The PDK used here is IHP SG13G2 with a modified .lib file: the timing, capacitance and power values were changed, while the .lef, .gds and wire RC files are unchanged. All results below are for the modified .lib, and differ from what the original PDK gives.

### config.mk
export PLATFORM = ihp-sg13g2
export DESIGN_NAME = lcd_bus_arbiter_flat
export DESIGN_NICKNAME = d
export VERILOG_FILES = /design/src/rtl/lcd_bus_arbiter_if.sv /design/src/rtl/lcd_bus_arbiter.sv /design/src/flat_wrapper.sv
export SDC_FILE = /design/constraint.sdc
export NUM_CORES = 1
export LEC_CHECK = 0
export BUFFER_PORTS_ARGS = -buffer_cell sg13g2_buf_2
export CAP_MARGIN = 10
export CORE_MARGIN = 24
export CORE_UTILIZATION = 45
export CTS_CLUSTER_SIZE = 5
export DETAILED_ROUTE_END_ITERATION = 8
export GPL_TIMING_DRIVEN = 0
export LIB_FILES = /design/modified/sg13g2_stdcell_typ_1p20V_25C.lib
export PLACE_DENSITY = 0.68
export SLEW_MARGIN = 15
export SYNTH_ARGS = -nofsm -noshare
export SYNTH_HDL_FRONTEND = slang
export SYNTH_SLANG_ARGS = --single-unit
### constraint.sdc
create_clock -name clk -period 2.2 [get_ports clk]
set_input_delay 0.11 -clock clk [delete_from_list [all_inputs] [get_ports clk]]
set_output_delay 0.11 -clock clk [all_outputs]
set_load 0.05 [all_outputs]
### src/rtl/lcd_bus_arbiter_if.sv
// lcd_bus_arbiter_if: groups the two requester handshakes and the LCD pin
// bundle so the arbiter and its surroundings connect with a single port.
// The slave modport is the arbiter's view; the master modport is the view
// of whatever drives the requests and observes the pins.
interface lcd_bus_arbiter_if;
    logic       req0;
    logic       rs0;
    logic [7:0] data0;
    logic       ack0;
    logic       req1;
    logic       rs1;
    logic [7:0] data1;
    logic       ack1;
    logic       busy;
    logic       lcd_en;
    logic       lcd_rs;
    logic       lcd_rw;
    logic [7:0] lcd_db;
    logic       lcd_rst;

    modport slave (
        input  req0, rs0, data0, req1, rs1, data1,
        output ack0, ack1, busy, lcd_en, lcd_rs, lcd_rw, lcd_db, lcd_rst
    );

    modport master (
        output req0, rs0, data0, req1, rs1, data1,
        input  ack0, ack1, busy, lcd_en, lcd_rs, lcd_rw, lcd_db, lcd_rst
    );
endinterface

### src/rtl/lcd_bus_arbiter.sv
// lcd_bus_arbiter: shares the 8-bit parallel LCD write bus between two
// requesters. Each grant captures one command/data byte, then the FSM walks
// through setup, enable pulse, hold and the controller execution delay
// before the bus is offered again. Ties are broken round-robin.
// Optional feature macro: LCD_HW_RESET_EN -- after rst_n releases, lcd_rst
// is held low for RST_CYC cycles (busy high, requests ignored) before IDLE.
module lcd_bus_arbiter #(
    parameter int SETUP_CYC = 4,
    parameter int PULSE_CYC = 16,
    parameter int HOLD_CYC  = 4,
    parameter int EXEC_CYC  = 2000,
    parameter int LONG_CYC  = 80000,
    parameter int RST_CYC   = 500000
) (
    input  logic             clk,
    input  logic             rst_n,
    lcd_bus_arbiter_if.slave bus
);

    // One shared down-counter must hold the largest (N-1) reload value.
    localparam int MAX_SP   = (SETUP_CYC > PULSE_CYC) ? SETUP_CYC : PULSE_CYC;
    localparam int MAX_HE   = (HOLD_CYC > EXEC_CYC) ? HOLD_CYC : EXEC_CYC;
    localparam int MAX_LR   = (LONG_CYC > RST_CYC) ? LONG_CYC : RST_CYC;
    localparam int MAX_SPHE = (MAX_SP > MAX_HE) ? MAX_SP : MAX_HE;
    localparam int MAX_CYC  = (MAX_SPHE > MAX_LR) ? MAX_SPHE : MAX_LR;
    localparam int CNT_W    = (MAX_CYC > 1) ? $clog2(MAX_CYC) : 1;

    localparam logic [CNT_W-1:0] SETUP_LOAD = CNT_W'(SETUP_CYC - 1);
    localparam logic [CNT_W-1:0] PULSE_LOAD = CNT_W'(PULSE_CYC - 1);
    localparam logic [CNT_W-1:0] HOLD_LOAD  = CNT_W'(HOLD_CYC - 1);
    localparam logic [CNT_W-1:0] EXEC_LOAD  = CNT_W'(EXEC_CYC - 1);
    localparam logic [CNT_W-1:0] LONG_LOAD  = CNT_W'(LONG_CYC - 1);
`ifdef LCD_HW_RESET_EN
    localparam logic [CNT_W-1:0] RST_LOAD   = CNT_W'(RST_CYC - 1);
`endif

    typedef enum logic [2:0] {
        ST_IDLE,
        ST_SETUP,
        ST_PULSE,
        ST_HOLD,
        ST_WAIT
`ifdef LCD_HW_RESET_EN
        ,
        ST_RESET
`endif
    } state_t;

    state_t           state_q, state_d;
    logic [CNT_W-1:0] cnt_q, cnt_d;
    logic             ack0_q, ack0_d;
    logic             ack1_q, ack1_d;
    logic             busy_q, busy_d;
    logic             lcdEn_q, lcdEn_d;
    logic             lcdRs_q, lcdRs_d;
    logic [7:0]       lcdDb_q, lcdDb_d;
    logic             lastGrant_q, lastGrant_d;
`ifdef LCD_HW_RESET_EN
    logic             lcdRst_q, lcdRst_d;
`endif

    logic cntZero;
    logic isLong;
    logic grant1;

    assign cntZero = (cnt_q == '0);

    // Clear and return-home commands need the long controller delay.
    assign isLong = !lcdRs_q &&
                    ((lcdDb_q == 8'h01) || (lcdDb_q == 8'h02) || (lcdDb_q == 8'h03));

    // Register all state and outputs; reset kills any strobe in progress.
    always_ff @(posedge clk or negedge rst_n) begin
        if (!rst_n) begin
`ifdef LCD_HW_RESET_EN
            state_q  <= ST_RESET;
            cnt_q    <= RST_LOAD;
            busy_q   <= 1'b1;
            lcdRst_q <= 1'b0;
`else
            state_q  <= ST_IDLE;
            cnt_q    <= '0;
            busy_q   <= 1'b0;
`endif
            ack0_q      <= 1'b0;
            ack1_q      <= 1'b0;
            lcdEn_q     <= 1'b0;
            lcdRs_q     <= 1'b0;
            lcdDb_q     <= 8'h00;
            lastGrant_q <= 1'b1;
        end else begin
            state_q     <= state_d;
            cnt_q       <= cnt_d;
            busy_q      <= busy_d;
            ack0_q      <= ack0_d;
            ack1_q      <= ack1_d;
            lcdEn_q     <= lcdEn_d;
            lcdRs_q     <= lcdRs_d;
            lcdDb_q     <= lcdDb_d;
            lastGrant_q <= lastGrant_d;
`ifdef LCD_HW_RESET_EN
            lcdRst_q    <= lcdRst_d;
`endif
        end
    end

    // Next-state, arbitration and next-output values for the strobe sequencer.
    always_comb begin
        state_d     = state_q;
        cnt_d       = cnt_q;
        busy_d      = busy_q;
        ack0_d      = 1'b0;
        ack1_d      = 1'b0;
        lcdEn_d     = lcdEn_q;
        lcdRs_d     = lcdRs_q;
        lcdDb_d     = lcdDb_q;
        lastGrant_d = lastGrant_q;
        grant1      = 1'b0;
`ifdef LCD_HW_RESET_EN
        lcdRst_d    = lcdRst_q;
`endif

        case (state_q)
            ST_IDLE: begin
                if (bus.req0 || bus.req1) begin
                    // Requester 1 wins if alone, or on a tie when 0 went last.
                    grant1      = bus.req1 && (!bus.req0 || !lastGrant_q);
                    lastGrant_d = grant1;
                    ack0_d      = !grant1;
                    ack1_d      = grant1;
                    lcdRs_d     = grant1 ? bus.rs1 : bus.rs0;
                    lcdDb_d     = grant1 ? bus.data1 : bus.data0;
                    busy_d      = 1'b1;
                    state_d     = ST_SETUP;
                    cnt_d       = SETUP_LOAD;
                end
            end

            ST_SETUP: begin
                if (cntZero) begin
                    state_d = ST_PULSE;
                    cnt_d   = PULSE_LOAD;
                    lcdEn_d = 1'b1;
                end else begin
                    cnt_d = cnt_q - 1'b1;
                end
            end

            ST_PULSE: begin
                if (cntZero) begin
                    state_d = ST_HOLD;
                    cnt_d   = HOLD_LOAD;
                    lcdEn_d = 1'b0;
                end else begin
                    cnt_d = cnt_q - 1'b1;
                end
            end

            ST_HOLD: begin
                if (cntZero) begin
                    state_d = ST_WAIT;
                    cnt_d   = isLong ? LONG_LOAD : EXEC_LOAD;
                end else begin
                    cnt_d = cnt_q - 1'b1;
                end
            end

            ST_WAIT: begin
                if (cntZero) begin
                    state_d = ST_IDLE;
                    cnt_d   = '0;
                    busy_d  = 1'b0;
                end else begin
                    cnt_d = cnt_q - 1'b1;
                end
            end

`ifdef LCD_HW_RESET_EN
            ST_RESET: begin
                if (cntZero) begin
                    state_d  = ST_IDLE;
                    cnt_d    = '0;
                    busy_d   = 1'b0;
                    lcdRst_d = 1'b1;
                end else begin
                    cnt_d = cnt_q - 1'b1;
                end
            end
`endif

            default: begin
                state_d = ST_IDLE;
                cnt_d   = '0;
                busy_d  = 1'b0;
                lcdEn_d = 1'b0;
            end
        endcase
    end

    assign bus.ack0   = ack0_q;
    assign bus.ack1   = ack1_q;
    assign bus.busy   = busy_q;
    assign bus.lcd_en = lcdEn_q;
    assign bus.lcd_rs = lcdRs_q;
    assign bus.lcd_db = lcdDb_q;
    assign bus.lcd_rw = 1'b0;
`ifdef LCD_HW_RESET_EN
    assign bus.lcd_rst = lcdRst_q;
`else
    assign bus.lcd_rst = 1'b1;
`endif

endmodule

### src/flat_wrapper.sv
// flat-port wrapper written by rule: the top's interface ports become plain ports
module lcd_bus_arbiter_flat 
#(
    parameter int SETUP_CYC = 4,
    parameter int PULSE_CYC = 16,
    parameter int HOLD_CYC  = 4,
    parameter int EXEC_CYC  = 2000,
    parameter int LONG_CYC  = 80000,
    parameter int RST_CYC   = 500000
)
  (clk, rst_n, bus_req0, bus_rs0, bus_data0, bus_req1, bus_rs1, bus_data1, bus_ack0, bus_ack1, bus_busy, bus_lcd_en, bus_lcd_rs, bus_lcd_rw, bus_lcd_db, bus_lcd_rst);
  lcd_bus_arbiter_if bus_i ();
  input  logic clk;
  input  logic rst_n;
  input wire logic [$bits(bus_i.req0)-1:0] bus_req0;
  input wire logic [$bits(bus_i.rs0)-1:0] bus_rs0;
  input wire logic [$bits(bus_i.data0)-1:0] bus_data0;
  input wire logic [$bits(bus_i.req1)-1:0] bus_req1;
  input wire logic [$bits(bus_i.rs1)-1:0] bus_rs1;
  input wire logic [$bits(bus_i.data1)-1:0] bus_data1;
  output wire logic [$bits(bus_i.ack0)-1:0] bus_ack0;
  output wire logic [$bits(bus_i.ack1)-1:0] bus_ack1;
  output wire logic [$bits(bus_i.busy)-1:0] bus_busy;
  output wire logic [$bits(bus_i.lcd_en)-1:0] bus_lcd_en;
  output wire logic [$bits(bus_i.lcd_rs)-1:0] bus_lcd_rs;
  output wire logic [$bits(bus_i.lcd_rw)-1:0] bus_lcd_rw;
  output wire logic [$bits(bus_i.lcd_db)-1:0] bus_lcd_db;
  output wire logic [$bits(bus_i.lcd_rst)-1:0] bus_lcd_rst;
  assign bus_i.req0 = bus_req0;
  assign bus_i.rs0 = bus_rs0;
  assign bus_i.data0 = bus_data0;
  assign bus_i.req1 = bus_req1;
  assign bus_i.rs1 = bus_rs1;
  assign bus_i.data1 = bus_data1;
  assign bus_ack0 = bus_i.ack0;
  assign bus_ack1 = bus_i.ack1;
  assign bus_busy = bus_i.busy;
  assign bus_lcd_en = bus_i.lcd_en;
  assign bus_lcd_rs = bus_i.lcd_rs;
  assign bus_lcd_rw = bus_i.lcd_rw;
  assign bus_lcd_db = bus_i.lcd_db;
  assign bus_lcd_rst = bus_i.lcd_rst;
  lcd_bus_arbiter #(.SETUP_CYC(SETUP_CYC), .PULSE_CYC(PULSE_CYC), .HOLD_CYC(HOLD_CYC), .EXEC_CYC(EXEC_CYC), .LONG_CYC(LONG_CYC), .RST_CYC(RST_CYC)) u_core (.clk(clk), .rst_n(rst_n), .bus(bus_i));
endmodule
### ihp-sg13g2_excerpts/config.mk
# From ihp-sg13g2/config.mk (excerpt)
# The design's config.mk overrides what is set with ?=.
export DONT_USE_CELLS += \
sg13g2_lgcp_1 \
sg13g2_sighold \
sg13g2_slgcp_1 \
sg13g2_dfrbp_2
export IO_PLACER_V ?= Metal2
export IO_PLACER_H ?= Metal3
export CORE_MARGIN ?= 17.5
export PLACE_DENSITY ?= 0.65
export MIN_ROUTING_LAYER    ?= Metal2
export MAX_ROUTING_LAYER    ?= Metal5
### ihp-sg13g2_excerpts/tech.lef
# From ihp-sg13g2/lef/sg13g2_tech.lef (excerpt)
LAYER Metal1
  TYPE ROUTING ;
  DIRECTION HORIZONTAL ;
  PITCH 0.42 ;
  WIDTH 0.16 ;
END Metal1
LAYER Metal2
  TYPE ROUTING ;
  DIRECTION VERTICAL ;
  PITCH 0.48 ;
  WIDTH 0.20 ;
END Metal2
LAYER Metal3
  TYPE ROUTING ;
  DIRECTION HORIZONTAL ;
  PITCH 0.42 ;
  WIDTH 0.20 ;
END Metal3
LAYER Metal4
  TYPE ROUTING ;
  DIRECTION VERTICAL ;
  PITCH 0.48 ;
  WIDTH 0.20 ;
END Metal4
LAYER Metal5
  TYPE ROUTING ;
  DIRECTION HORIZONTAL ;
  PITCH 0.42 ;
  WIDTH 0.20 ;
END Metal5
# From ihp-sg13g2/lef/sg13g2_stdcell.lef (excerpt)
SITE CoreSite
  CLASS CORE ;
  SIZE 0.48 BY 3.78 ;
END CoreSite
### ihp-sg13g2_excerpts/setRC.tcl
# From ihp-sg13g2/setRC.tcl (excerpt)
# Resistance in kohm and capacitance in pF, per um of wire. Final timing uses extracted values instead.
set_layer_rc -layer Metal2 -resistance 2.53519E-03 -capacitance 1.69121E-04
set_layer_rc -layer Metal3 -resistance 1.54329E-03 -capacitance 1.82832E-04
set_layer_rc -layer Metal4 -resistance 6.31424E-04 -capacitance 1.66454E-04
set_layer_rc -layer Metal5 -resistance 6.84051E-04 -capacitance 8.57431E-05
set_wire_rc -signal -resistance 2.07259E-03 -capacitance 1.73072E-04
set_wire_rc -clock -resistance 2.48603E-03 -capacitance 1.44812E-04
### ihp-sg13g2_excerpts/modified/cells.lib
/* modified .lib (not the original values) */
/* An excerpt, not the whole library; the values are the modified ones that the flow read. It holds,
   for a selection of cell families, the type with the most total area after synthesis. Some cells
   of the worst setup path after layout are included. Some of that path's arcs have their delay
   table, with only the index points near the path's slews and loads. The other tables are samples,
   cut to their first index points. Other cells, attributes and tables are omitted. */
/* /design/modified/sg13g2_stdcell_typ_1p20V_25C.lib (modified) */
library (sg13g2_stdcell_typ_1p20V_25C) {
  delay_model : table_lookup;
  capacitive_load_unit (1,pf);
  leakage_power_unit : "1pW";
  time_unit : "1ns";
  voltage_unit : "1V";
  nom_voltage : 1.2;
  power_lut_template (POWER_7x7ds1) {
    variable_1 : input_transition_time;
    variable_2 : total_output_net_capacitance;
  }
  lu_table_template (TIMING_DELAY_7x7ds1) {
    variable_1 : input_net_transition;
    variable_2 : total_output_net_capacitance;
  }
  power_lut_template (passive_POWER_7x1ds1) {
    variable_1 : input_transition_time;
  }
  cell (sg13g2_a21oi_1) {
    area : 9.072;
    cell_leakage_power : 74.41;
    pin (Y) {
      direction : "output";
      function : "!((A1*A2)+B1)";
    }
    pin (A1) {
      direction : "input";
      capacitance : 0.00226044;
      rise_capacitance : 0.00223944;
      fall_capacitance : 0.00228144;
    }
    pin (A2) {
      direction : "input";
      capacitance : 0.00228712;
      rise_capacitance : 0.00232187;
      fall_capacitance : 0.00225237;
    }
    pin (B1) {
      direction : "input";
      capacitance : 0.00215872;
      rise_capacitance : 0.0022116;
      fall_capacitance : 0.00210584;
    }
  }
  cell (sg13g2_a21oi_2) {
    area : 14.5152;
    pin (Y) {
      direction : "output";
      function : "!((A1*A2)+B1)";
      timing () {
        related_pin : "A1";
        timing_sense : negative_unate;
        timing_type : combinational;
        cell_rise (TIMING_DELAY_7x7ds1) {
          index_1 ("0.0186, 0.0966");
          index_2 ("0.001, 0.0468");
          values ( \
            "0.0819633, 0.342758", \
            "0.129212, 0.404915" \
          );
        }
      }
    }
    pin (A1) {
      direction : "input";
      capacitance : 0.00435978;
      rise_capacitance : 0.00431858;
      fall_capacitance : 0.00440097;
    }
    pin (A2) {
      direction : "input";
      capacitance : 0.00456021;
      rise_capacitance : 0.00462852;
      fall_capacitance : 0.0044919;
    }
    pin (B1) {
      direction : "input";
      capacitance : 0.00423008;
      rise_capacitance : 0.00433624;
      fall_capacitance : 0.00412392;
    }
  }
  cell (sg13g2_and2_1) {
    area : 9.072;
    cell_leakage_power : 94.9509;
    pin (X) {
      direction : "output";
      function : "(A*B)";
      timing () {
        related_pin : "A";
        timing_sense : positive_unate;
        timing_type : combinational;
        cell_rise (TIMING_DELAY_7x7ds1) {
          index_1 ("0.0186, 0.0966");
          index_2 ("0.001, 0.0234");
          values ( \
            "0.107402, 0.218833", \
            "0.159549, 0.272557" \
          );
        }
      }
    }
    pin (A) {
      direction : "input";
      capacitance : 0.00272054;
      rise_capacitance : 0.00272248;
      fall_capacitance : 0.00271859;
    }
    pin (B) {
      direction : "input";
      capacitance : 0.00271365;
      rise_capacitance : 0.00277077;
      fall_capacitance : 0.00265653;
    }
  }
  cell (sg13g2_buf_4) {
    area : 14.5152;
    pin (X) {
      direction : "output";
      function : "A";
      timing () {
        related_pin : "A";
        timing_sense : positive_unate;
        timing_type : combinational;
        cell_rise (TIMING_DELAY_7x7ds1) {
          index_1 ("0.0186, 0.0966");
          index_2 ("0.001, 0.0936");
          values ( \
            "0.0921215, 0.190414", \
            "0.146331, 0.24616" \
          );
        }
      }
    }
    pin (A) {
      direction : "input";
      capacitance : 0.00277661;
      rise_capacitance : 0.0028944;
      fall_capacitance : 0.00265883;
    }
  }
  cell (sg13g2_buf_8) {
    area : 23.5872;
    cell_leakage_power : 422.541;
    pin (X) {
      direction : "output";
      function : "A";
    }
    pin (A) {
      direction : "input";
      capacitance : 0.00642433;
      rise_capacitance : 0.00653164;
      fall_capacitance : 0.00631704;
    }
  }
  cell (sg13g2_dfrbpq_1) {
    area : 48.9888;
    cell_leakage_power : 357.361;
    pin (Q) {
      direction : "output";
      function : "IQ";
    }
    pin (CLK) {
      direction : "input";
      capacitance : 0.00276968;
      rise_capacitance : 0.00296935;
      fall_capacitance : 0.00253673;
      internal_power () {
        rise_power (passive_POWER_7x1ds1) {
          index_1 ("0.0186, 0.0966, 0.174");
          values ( \
            "0.00729089, 0.00703593, 0.00705335" \
          );
        }
      }
    }
    pin (D) {
      direction : "input";
      capacitance : 0.00141962;
      rise_capacitance : 0.00140953;
      fall_capacitance : 0.00142972;
    }
    pin (RESET_B) {
      direction : "input";
      capacitance : 0.00508666;
      rise_capacitance : 0.00509659;
      fall_capacitance : 0.00507838;
    }
    ff (IQ,IQN) {
      clear : "RESET_B'";
      clocked_on : "CLK";
      next_state : "D";
    }
  }
  cell (sg13g2_dfrbpq_2) {
    area : 50.8032;
    pin (Q) {
      direction : "output";
      function : "IQ";
      timing () {
        related_pin : "CLK";
        timing_sense : non_unate;
        timing_type : rising_edge;
        cell_fall (TIMING_DELAY_7x7ds1) {
          index_1 ("0.0186, 0.0966");
          index_2 ("0.001, 0.0468");
          values ( \
            "0.251862, 0.346045", \
            "0.308603, 0.402678" \
          );
        }
      }
    }
    pin (CLK) {
      direction : "input";
      capacitance : 0.00277906;
      rise_capacitance : 0.00297907;
      fall_capacitance : 0.00254571;
    }
    pin (D) {
      direction : "input";
      capacitance : 0.00142328;
      rise_capacitance : 0.00141333;
      fall_capacitance : 0.00143324;
    }
    pin (RESET_B) {
      direction : "input";
      capacitance : 0.00513072;
      rise_capacitance : 0.00514108;
      fall_capacitance : 0.00512209;
    }
    ff (IQ,IQN) {
      clear : "RESET_B'";
      clocked_on : "CLK";
      next_state : "D";
    }
  }
  cell (sg13g2_inv_1) {
    area : 5.4432;
    cell_leakage_power : 59.223;
    pin (Y) {
      direction : "output";
      function : "!(A)";
      timing () {
        related_pin : "A";
        timing_sense : negative_unate;
        timing_type : combinational;
        cell_rise (TIMING_DELAY_7x7ds1) {
          index_1 ("0.0186, 0.0966");
          index_2 ("0.001, 0.0234, 0.039");
          values ( \
            "0.0232381, 0.0959335, 0.144795", \
            "0.0450117, 0.143938, 0.194746" \
          );
        }
      }
    }
    pin (A) {
      direction : "input";
      capacitance : 0.00255203;
      rise_capacitance : 0.00259809;
      fall_capacitance : 0.00250598;
    }
  }
  cell (sg13g2_mux2_1) {
    area : 18.144;
    cell_leakage_power : 229.095;
    pin (X) {
      direction : "output";
      function : "(!S*A0)+(S*A1)";
      timing () {
        related_pin : "A0";
        timing_sense : positive_unate;
        timing_type : combinational;
        cell_rise (TIMING_DELAY_7x7ds1) {
          index_1 ("0.0186, 0.0966");
          index_2 ("0.001, 0.0234, 0.039");
          values ( \
            "0.139195, 0.263619, 0.341827", \
            "0.201765, 0.326775, 0.405154" \
          );
        }
      }
      internal_power () {
        related_pin : "S";
        rise_power (POWER_7x7ds1) {
          index_1 ("0.0186, 0.0966, 0.174");
          index_2 ("0.001, 0.0234, 0.039");
          values ( \
            "0.00726142, 0.0075659, 0.0075879", \
            "0.00718834, 0.00747738, 0.0075241", \
            "0.00716338, 0.00739578, 0.00744506" \
          );
        }
      }
    }
    pin (A0) {
      direction : "input";
      capacitance : 0.00233566;
      rise_capacitance : 0.00237133;
      fall_capacitance : 0.00229999;
    }
    pin (A1) {
      direction : "input";
      capacitance : 0.00242307;
      rise_capacitance : 0.0024586;
      fall_capacitance : 0.00238755;
    }
    pin (S) {
      direction : "input";
      capacitance : 0.00424226;
      rise_capacitance : 0.00428114;
      fall_capacitance : 0.00420339;
    }
  }
  cell (sg13g2_nand2b_2) {
    area : 14.5152;
    pin (Y) {
      direction : "output";
      function : "!(!A_N*B)";
      timing () {
        related_pin : "B";
        timing_sense : negative_unate;
        timing_type : combinational;
        cell_fall (TIMING_DELAY_7x7ds1) {
          index_1 ("0.0966, 0.174");
          index_2 ("0.001, 0.0468");
          values ( \
            "0.0781629, 0.274305", \
            "0.0969919, 0.332071" \
          );
        }
      }
    }
    pin (A_N) {
      direction : "input";
      capacitance : 0.00167176;
      rise_capacitance : 0.00169639;
      fall_capacitance : 0.00164713;
    }
    pin (B) {
      direction : "input";
      capacitance : 0.0042679;
      rise_capacitance : 0.00433837;
      fall_capacitance : 0.00419743;
    }
  }
  cell (sg13g2_nand3_1) {
    area : 9.072;
    cell_leakage_power : 51.439;
    pin (Y) {
      direction : "output";
      function : "!(A*B*C)";
    }
    pin (A) {
      direction : "input";
      capacitance : 0.00218863;
      rise_capacitance : 0.00221596;
      fall_capacitance : 0.00216129;
    }
    pin (B) {
      direction : "input";
      capacitance : 0.00228721;
      rise_capacitance : 0.00236733;
      fall_capacitance : 0.00220709;
    }
    pin (C) {
      direction : "input";
      capacitance : 0.00226417;
      rise_capacitance : 0.00235619;
      fall_capacitance : 0.00217215;
    }
  }
  cell (sg13g2_nor3_1) {
    area : 9.072;
    cell_leakage_power : 84.6248;
    pin (Y) {
      direction : "output";
      function : "!(A+B+C)";
    }
    pin (A) {
      direction : "input";
      capacitance : 0.00340241;
      rise_capacitance : 0.00335625;
      fall_capacitance : 0.00344856;
    }
    pin (B) {
      direction : "input";
      capacitance : 0.00341515;
      rise_capacitance : 0.00340429;
      fall_capacitance : 0.00342602;
    }
    pin (C) {
      direction : "input";
      capacitance : 0.0032756;
      rise_capacitance : 0.00336308;
      fall_capacitance : 0.00318811;
    }
  }
  cell (sg13g2_nor4_2) {
    area : 21.7728;
    pin (Y) {
      direction : "output";
      function : "!(A+B+C+D)";
      timing () {
        related_pin : "D";
        timing_sense : negative_unate;
        timing_type : combinational;
        cell_rise (TIMING_DELAY_7x7ds1) {
          index_1 ("0.0186, 0.0966");
          index_2 ("0.001, 0.0468, 0.078");
          values ( \
            "0.080323, 0.438489, 0.676766", \
            "0.111633, 0.471535, 0.710733" \
          );
        }
      }
    }
    pin (A) {
      direction : "input";
      capacitance : 0.00650753;
      rise_capacitance : 0.00643236;
      fall_capacitance : 0.0065827;
    }
    pin (B) {
      direction : "input";
      capacitance : 0.00646039;
      rise_capacitance : 0.00644079;
      fall_capacitance : 0.00647998;
    }
    pin (C) {
      direction : "input";
      capacitance : 0.00640943;
      rise_capacitance : 0.00644117;
      fall_capacitance : 0.00637769;
    }
    pin (D) {
      direction : "input";
      capacitance : 0.00625339;
      rise_capacitance : 0.00646211;
      fall_capacitance : 0.00604466;
    }
  }
  cell (sg13g2_o21ai_1) {
    area : 9.072;
    cell_leakage_power : 105.111;
    pin (Y) {
      direction : "output";
      function : "!((A1+A2)*B1)";
      timing () {
        related_pin : "A1";
        timing_sense : negative_unate;
        timing_type : combinational;
        cell_fall (TIMING_DELAY_7x7ds1) {
          index_1 ("0.0186, 0.0966, 0.174");
          index_2 ("0.001, 0.0234, 0.039");
          values ( \
            "0.0514404, 0.156936, 0.228767", \
            "0.0812655, 0.195976, 0.268326", \
            "0.0997735, 0.228991, 0.304199" \
          );
        }
      }
      internal_power () {
        related_pin : "B1";
        rise_power (POWER_7x7ds1) {
          index_1 ("0.0186, 0.0966, 0.174");
          index_2 ("0.001, 0.0234, 0.039");
          values ( \
            "0.00181245, 0.00236207, 0.00235391", \
            "0.00164831, 0.00210947, 0.00215118", \
            "0.001807, 0.00195466, 0.00210059" \
          );
        }
      }
    }
    pin (A1) {
      direction : "input";
      capacitance : 0.00337155;
      rise_capacitance : 0.00346418;
      fall_capacitance : 0.00327892;
    }
    pin (A2) {
      direction : "input";
      capacitance : 0.0033406;
      rise_capacitance : 0.00352754;
      fall_capacitance : 0.00315366;
    }
    pin (B1) {
      direction : "input";
      capacitance : 0.00320963;
      rise_capacitance : 0.00329962;
      fall_capacitance : 0.00311964;
    }
  }
  cell (sg13g2_or2_1) {
    area : 9.072;
    cell_leakage_power : 104.554;
    pin (X) {
      direction : "output";
      function : "(A+B)";
    }
    pin (A) {
      direction : "input";
      capacitance : 0.00185156;
      rise_capacitance : 0.00184448;
      fall_capacitance : 0.00185864;
    }
    pin (B) {
      direction : "input";
      capacitance : 0.00172284;
      rise_capacitance : 0.00176172;
      fall_capacitance : 0.00168395;
    }
  }
  cell (sg13g2_or4_1) {
    area : 14.5152;
    pin (X) {
      direction : "output";
      function : "(A+B+C+D)";
      timing () {
        related_pin : "B";
        timing_sense : positive_unate;
        timing_type : combinational;
        cell_fall (TIMING_DELAY_7x7ds1) {
          index_1 ("0.0186, 0.0966");
          index_2 ("0.001, 0.0234");
          values ( \
            "0.353584, 0.523103", \
            "0.405309, 0.575135" \
          );
        }
      }
    }
    pin (A) {
      direction : "input";
      capacitance : 0.00194089;
      rise_capacitance : 0.00195076;
      fall_capacitance : 0.00193101;
    }
    pin (B) {
      direction : "input";
      capacitance : 0.00187286;
      rise_capacitance : 0.00189919;
      fall_capacitance : 0.00184654;
    }
    pin (C) {
      direction : "input";
      capacitance : 0.00184829;
      rise_capacitance : 0.00188653;
      fall_capacitance : 0.00181007;
    }
    pin (D) {
      direction : "input";
      capacitance : 0.00178672;
      rise_capacitance : 0.00186493;
      fall_capacitance : 0.00170851;
    }
  }
  cell (sg13g2_tiehi) {
    area : 7.2576;
    cell_leakage_power : 33.0977;
    pin (L_HI) {
      direction : "output";
      function : "1";
    }
  }
  cell (sg13g2_xnor2_1) {
    area : 14.5152;
    cell_leakage_power : 200.61;
    pin (Y) {
      direction : "output";
      function : "!(A^B)";
      timing () {
        related_pin : "A";
        timing_sense : non_unate;
        timing_type : combinational;
        cell_rise (TIMING_DELAY_7x7ds1) {
          index_1 ("0.0186, 0.0966");
          index_2 ("0.001, 0.0234");
          values ( \
            "0.0723468, 0.247932", \
            "0.108977, 0.290715" \
          );
        }
      }
    }
    pin (A) {
      direction : "input";
      capacitance : 0.00460987;
      rise_capacitance : 0.00463708;
      fall_capacitance : 0.00458265;
    }
    pin (B) {
      direction : "input";
      capacitance : 0.00417241;
      rise_capacitance : 0.00418988;
      fall_capacitance : 0.00415495;
    }
  }
}
# results with the modified .lib
# Word level (Yosys, flattened, before mapping)
# Cells that the tools add are included.
# Widths: inputs -> output; s select.
# word_totals
regBits	36
input_bits	22
out_inout_bits	15
word_cells	66
# classes
n_addsub	1
eq_ne	12
muxes	24
bitwise	2
n_reduce_logical	18
# ops
op	count
$mux 19	5
$pmux 19 s5	1
$logic_not 19->1	1
$sub 19x1->19 const B	1
$mux 17	1
$eq 8x2->1 const B	2
$mux 3	5
$pmux 3 s5	1
$ne 2x1->1 const B	5
$eq 8x1->1 const B	1
$mux 1	8
$mux 8	1
$eq 3x2->1 const B	2
$pmux 1 s3	2
$reduce_and 3->1	2
$reduce_or 3->1	2
$reduce_and 5->1	1
$logic_not 1->1	4
$logic_or 1x1->1	4
$eq 3x1->1 const B	1
$eq 3x3->1 const B	1
$logic_not 3->1	1
$logic_and 1x1->1	2
$not 1->1	2
$reduce_and 2->1	1

# Logic depth before layout (Yosys ltp)
# depth
ltp_word	7
mapped_depth	8
ltp_nobuf	6

# Least setup slack after synthesis
# OpenSTA, ideal clock, no wires.
# synth_path
kind	register -> register
start	register u_core.cnt_q[9]
end	register u_core.state_q[1]
setup_ns	0.204
arrival_time_ns	1.644
required_ns	1.996
slack_ns	0.352
path_stages_with_launch	8
period_less_slack_ns	1.848
cell_sequence	dfrbpq_1 -> or4_1 -> buf_4 -> nor4_2 -> nand2b_2 -> buf_8 -> or3_1 -> a21oi_2
# synth_via
elab_chain_len	3
word_cells_on_any_way	6
classes_between	4 x eq/ne; 2 x reduce/logical
# synth_rtl
element	line_no	text
start, declared	lcd_bus_arbiter.sv:50	logic [CNT_W-1:0] cnt_q, cnt_d;
start signal, assigned	lcd_bus_arbiter.sv:93	cnt_q <= cnt_d;
$logic_not 19->1 *	lcd_bus_arbiter.sv:66	assign cntZero = (cnt_q == '0);
$ne 2x1->1 (no line)	-	
$reduce_and 5->1 (no line) *	-	
end signal, assigned	lcd_bus_arbiter.sv:92	state_q <= state_d;
end, declared	lcd_bus_arbiter.sv:49	state_t state_q, state_d;
# Mark *: on every way between the ends. The rest lies on a longest branch, timed or not.
# A chain may end at the register's enable or synchronous reset.

# Worst setup path after layout
# layout_path
start	register u_core.cnt_q[10]
end	register u_core.cnt_q[11]
# layout_via
elab_chain_len	3
word_cells_on_any_way	7
classes_between	1 x add/sub; 5 x mux; 1 x reduce/logical
# layout_rtl
element	line_no	text
$sub 19x1->19 / $logic_not 19->1 (equally long branches)	-	
$mux 19, on equally long branches	-	
$pmux 19 s5 *	lcd_bus_arbiter.sv:123	case (state_q)
# Marks and branches as above.

# Cells and area after synthesis, for the excerpt's cell types
# synth_cells_by_type
cell_type	count	area_um2
dfrbpq_1	36	1763.6
mux2_1	19	344.7
o21ai_1	30	272.2
xnor2_1	8	116.1
nor3_1	9	81.6
nand3_1	7	63.5
a21oi_1	6	54.4
buf_8	2	47.2
inv_1	7	38.1
a21oi_2	2	29.0
nor4_2	1	21.8
and2_1	2	18.1
or2_1	2	18.1
buf_4	1	14.5
nand2b_2	1	14.5
or4_1	1	14.5
tiehi	1	7.3
types not in the excerpt (17)	48	448.1
all cells	183	3367.5

# Slew, load and delay along the final worst setup path
# With extracted wires. A load is pins plus wire; the timer also models wire resistance, so a delay can differ from the table's value at that load.
# layout_path_start
kind	register -> register
launch_clk_at_ns	0.2770
# layout_arcs
cell_type	arc	edge_in_out	input_wire_delay_ns	input_slew_ns	fanout	load_pF	cell_delay_ns
dfrbpq_2	CLK->Q	rise->fall	0.0000	0.0498	4	0.0179	0.3092
or4_1	B->X	fall->fall	0.0001	0.0606	1	0.0048	0.4099
buf_4	A->X	fall->fall	0.0000	0.0908	6	0.0291	0.1518
nor4_2	D->Y	fall->rise	0.0004	0.0488	1	0.0054	0.1271
nand2b_2	B->Y	rise->fall	0.0000	0.1438	2	0.0125	0.1447
buf_1	A->X	fall->fall	0.0001	0.1080	2	0.0152	0.1616
a21oi_2	A1->Y	fall->rise	0.0001	0.0738	2	0.0129	0.1858
buf_8	A->X	rise->rise	0.0002	0.1622	3	0.0183	0.1580
buf_4	A->X	rise->rise	0.0002	0.0382	8	0.0465	0.1536
o21ai_1	A1->Y	rise->fall	0.0013	0.0796	1	0.0033	0.0862
# layout_path_end
arrival_time_ns	2.1672
required_ns	2.2990
slack_ns	0.1318

# results with the modified .lib
==> qor.csv <==
metric,value,unit
Area after DPL,3770,um^2
fmax,0.484,GHz
prevailing post-synth register cell,dfrbpq_1,
count of different cell masters after synthesis,34,
GPL Wtd Cong,0.542,
Least-Margin Pin Slew,312,ps
status,completed,
CTS hold repair buffers,0,
Min-Delay Startpoint,bus_rs0,
Clock Sinks,36,
total wire length,6330,um
CTS buffer count,9,
leakage,134,nW
die span in y,135,um
syn nets,205,
pwr dens,519,nW/um^2
Synth Area per Inst,18.4,um^2
CTS tree,built,
routed len/inst,25.2,um
Nets,271,
I/O Pins,37,
period utilization,0.940,
Sw Share,0.384,
Fin. Hold Viols,0,
flop and latch count out of synthesis,36,
Syn Std Cell Area,3370,um^2
CP Max Fanout,8,
top post-synthesis cells by area,"dfrbpq_1 (52%), mux2_1 (10%), o21ai_1 (8.1%)",
sw power,0.812,mW
clk buf depth,2,
Max-Cap Viols,0,
Rel. slew slack,0.876,
initial antenna violation count,0,
row count,22,
Worst Setup End Kind,register,
Critical R2R Launch,u_core.cnt_q[10],
total number of vias,1482,
clock share of power,0.133,
Combinational Power Share,0.427,
cell chain of the critical path,or4_1 > buf_4 > nor4_2 > nand2b_2 > buf_1 > a21oi_2 > buf_8 > buf_4 > o21ai_1,
Synth-to-Final Area Change,20.9,%
Crit Path Class,reg -> reg,
global-route wire length before repair,10100,um
DRT iter0 DRCs,97,
Via density,5.90,
share of power burned in registers,0.439,
Worst path slowest cell,or4_1,
root buffer cell,buf_4,
final non-filler cell area,4070,um^2
"CTS clk-pin slew, worst paths",50,ps
vias in the first global route,1576,
RSZ-0062 raised after global routing,yes,
die area,18100,um^2
CP required,2300,ps
Tap Cells,0,
Post-DP HPWL,4790,um
"top cells by count, synth","dfrbpq_1 (36), o21ai_1 (30), mux2_1 (19)",
area of the core,7190,um^2
H-tree depth,3,
top-count cell post-synth,dfrbpq_1,
Detailed Routing Iterations Pass 1,4,
DRC viols,0,
gr usage total,0.0511,
Worst IR Drop VDD,0.00577,V
setup violators final,0,
CP peak stage delay,410,ps
total grt overflow,0,
Worst Hold Class,in -> reg,
worst setup path startpoint,u_core.cnt_q[10],
# fillers,380,
Tmin final,2070,ps
Post-Synthesis Cells,183,
setup tns final,0,ps
Routed Antenna Nets,0,
Yosys Warn Count,1,
post-synth top area share,0.524,
"area leader, netlist",dfrbpq_1,
most frequent cell on the critical path,buf_4,
crit path DAT,2170,ps
Initial Utilization,0.469,
pin count of the biggest net entering global routing,9,
"Slew Viols, Final",0,
chip width,135,um
ant diodes,0,
Max Clock Skew,4.37,ps
Worst-Skew Late Latency,280,ps
Port Buffers,34,
sequential fraction of the synthesis area,0.524,
max-fanout violation count,0,
Int Pwr,1.30,mW
CP Launch Type,register,
share of cells above drive strength 1,0.291,
==> power groups by stage <==
stage | clock [mW] | sequential (mW) | combinational, mW
2_1_floorplan | 0 | 1.07 | 0.499
3_3_place_gp | 0 | 0.930 | 0.839
3_5_place_dp | 0 | 0.935 | 0.870
4_1_cts | 0.291 | 0.927 | 0.890
5_1_grt | 0.316 | 0.955 | 0.998
6_report | 0.282 | 0.929 | 0.904
==> sequential cells by signal, indices dropped and copies added, names as in the netlist <==
signal and flops:
u_core.bus.ack0 1, u_core.bus.ack1 1, u_core.bus.busy 1, u_core.bus.lcd_db 8, u_core.bus.lcd_en 1, u_core.bus.lcd_rs 1
u_core.cnt_q 19, u_core.lastGrant_q 1, u_core.state_q 3
==> placed cells by master, fill, tap and decap left out, types with 6 or more instances in the layout <==
cell      count
dfrbpq_1     34
xnor2_1       8
buf_1        20
nor3_1        6
a21oi_1       6
nor2_1        7
nand3_1       7
buf_4        17
o21ai_1      30
nor2b_1       6
mux2_1       19
buf_2        40
inv_1         7
nand2_1       6
==> critical path, delay by kind of cell, from the launching register on <==
kind            cells  cell delay (ps)
simple gates        3              680
buf+inv             4              620
compound gates      2              280
flops               1              310
==> per-layer routing <==
metal	part of all wire	wire [um]	global-route usage	up-vias
Metal4	0.021	133	0.00155	0
Metal2	0.54	3390	0.129	657
Metal5	0	0	0	-
Metal3	0.44	2800	0.0796	27
Metal1	-	-	-	798
==> stage by stage <==
stage	setup WS [ps]	power (mW)	std cells	hold WS [ps]	util
2_1_floorplan	352	1.57	183	256	-
3_3_place_gp	41.2	1.77	217	447	0.512
3_5_place_dp	-228	1.81	230	461	0.525
4_1_cts	5.97	2.11	247	286	0.557
5_1_grt	-13.1	2.27	251	289	0.567
6_report	132	2.11	251	303	0.567
==> final timing paths <==
path	slack [ps]	end	cells past startpoint
setup / recovery	130	u_core.cnt_q[11]	9
hold / removal	300	u_core.bus.lcd_rs	3
setup reg to reg	130	u_core.cnt_q[11]	9
hold reg to reg	490	u_core.cnt_q[15]	2
max in group asynchronous	1090	u_core.cnt_q[7]	4
min in group asynchronous	320	u_core.cnt_q[9]	2
==> area by class of cell <==
class,count,area [um^2],area share
inverters,7,38.1,0.00936
clock buffers,13,189,0.0463
plain buffers,11,125,0.0307
tie cells,2,14.5,0.00357
flip-flops and latches,36,1770,0.434
multi-input cells,127,1450,0.356
repair buffers,55,488,0.120
==> cell families (layout without fill, tap and decap cells) <==
kind of cell	after synthesis	in the layout	share of synthesized area
DFF	36	36	0.524
and+or+nand+nor	57	57	0.162
buffers and inverters	18	86	0.0485
xor gates and xnor gates	10	10	0.0431
AOI/OAI and AO/OA	41	41	0.116
muxes	19	19	0.102
other	2	2	0.00431
==> repair_timing <==
action | 4_1_cts | 5_1_grt
pin swaps | 3 | 6
endpoints found under the setup margin | 17 | 22
resized for setup | 6 | 9
setup buffers | 4 | 4
Note: power is estimated with default switching activity, not from simulation.
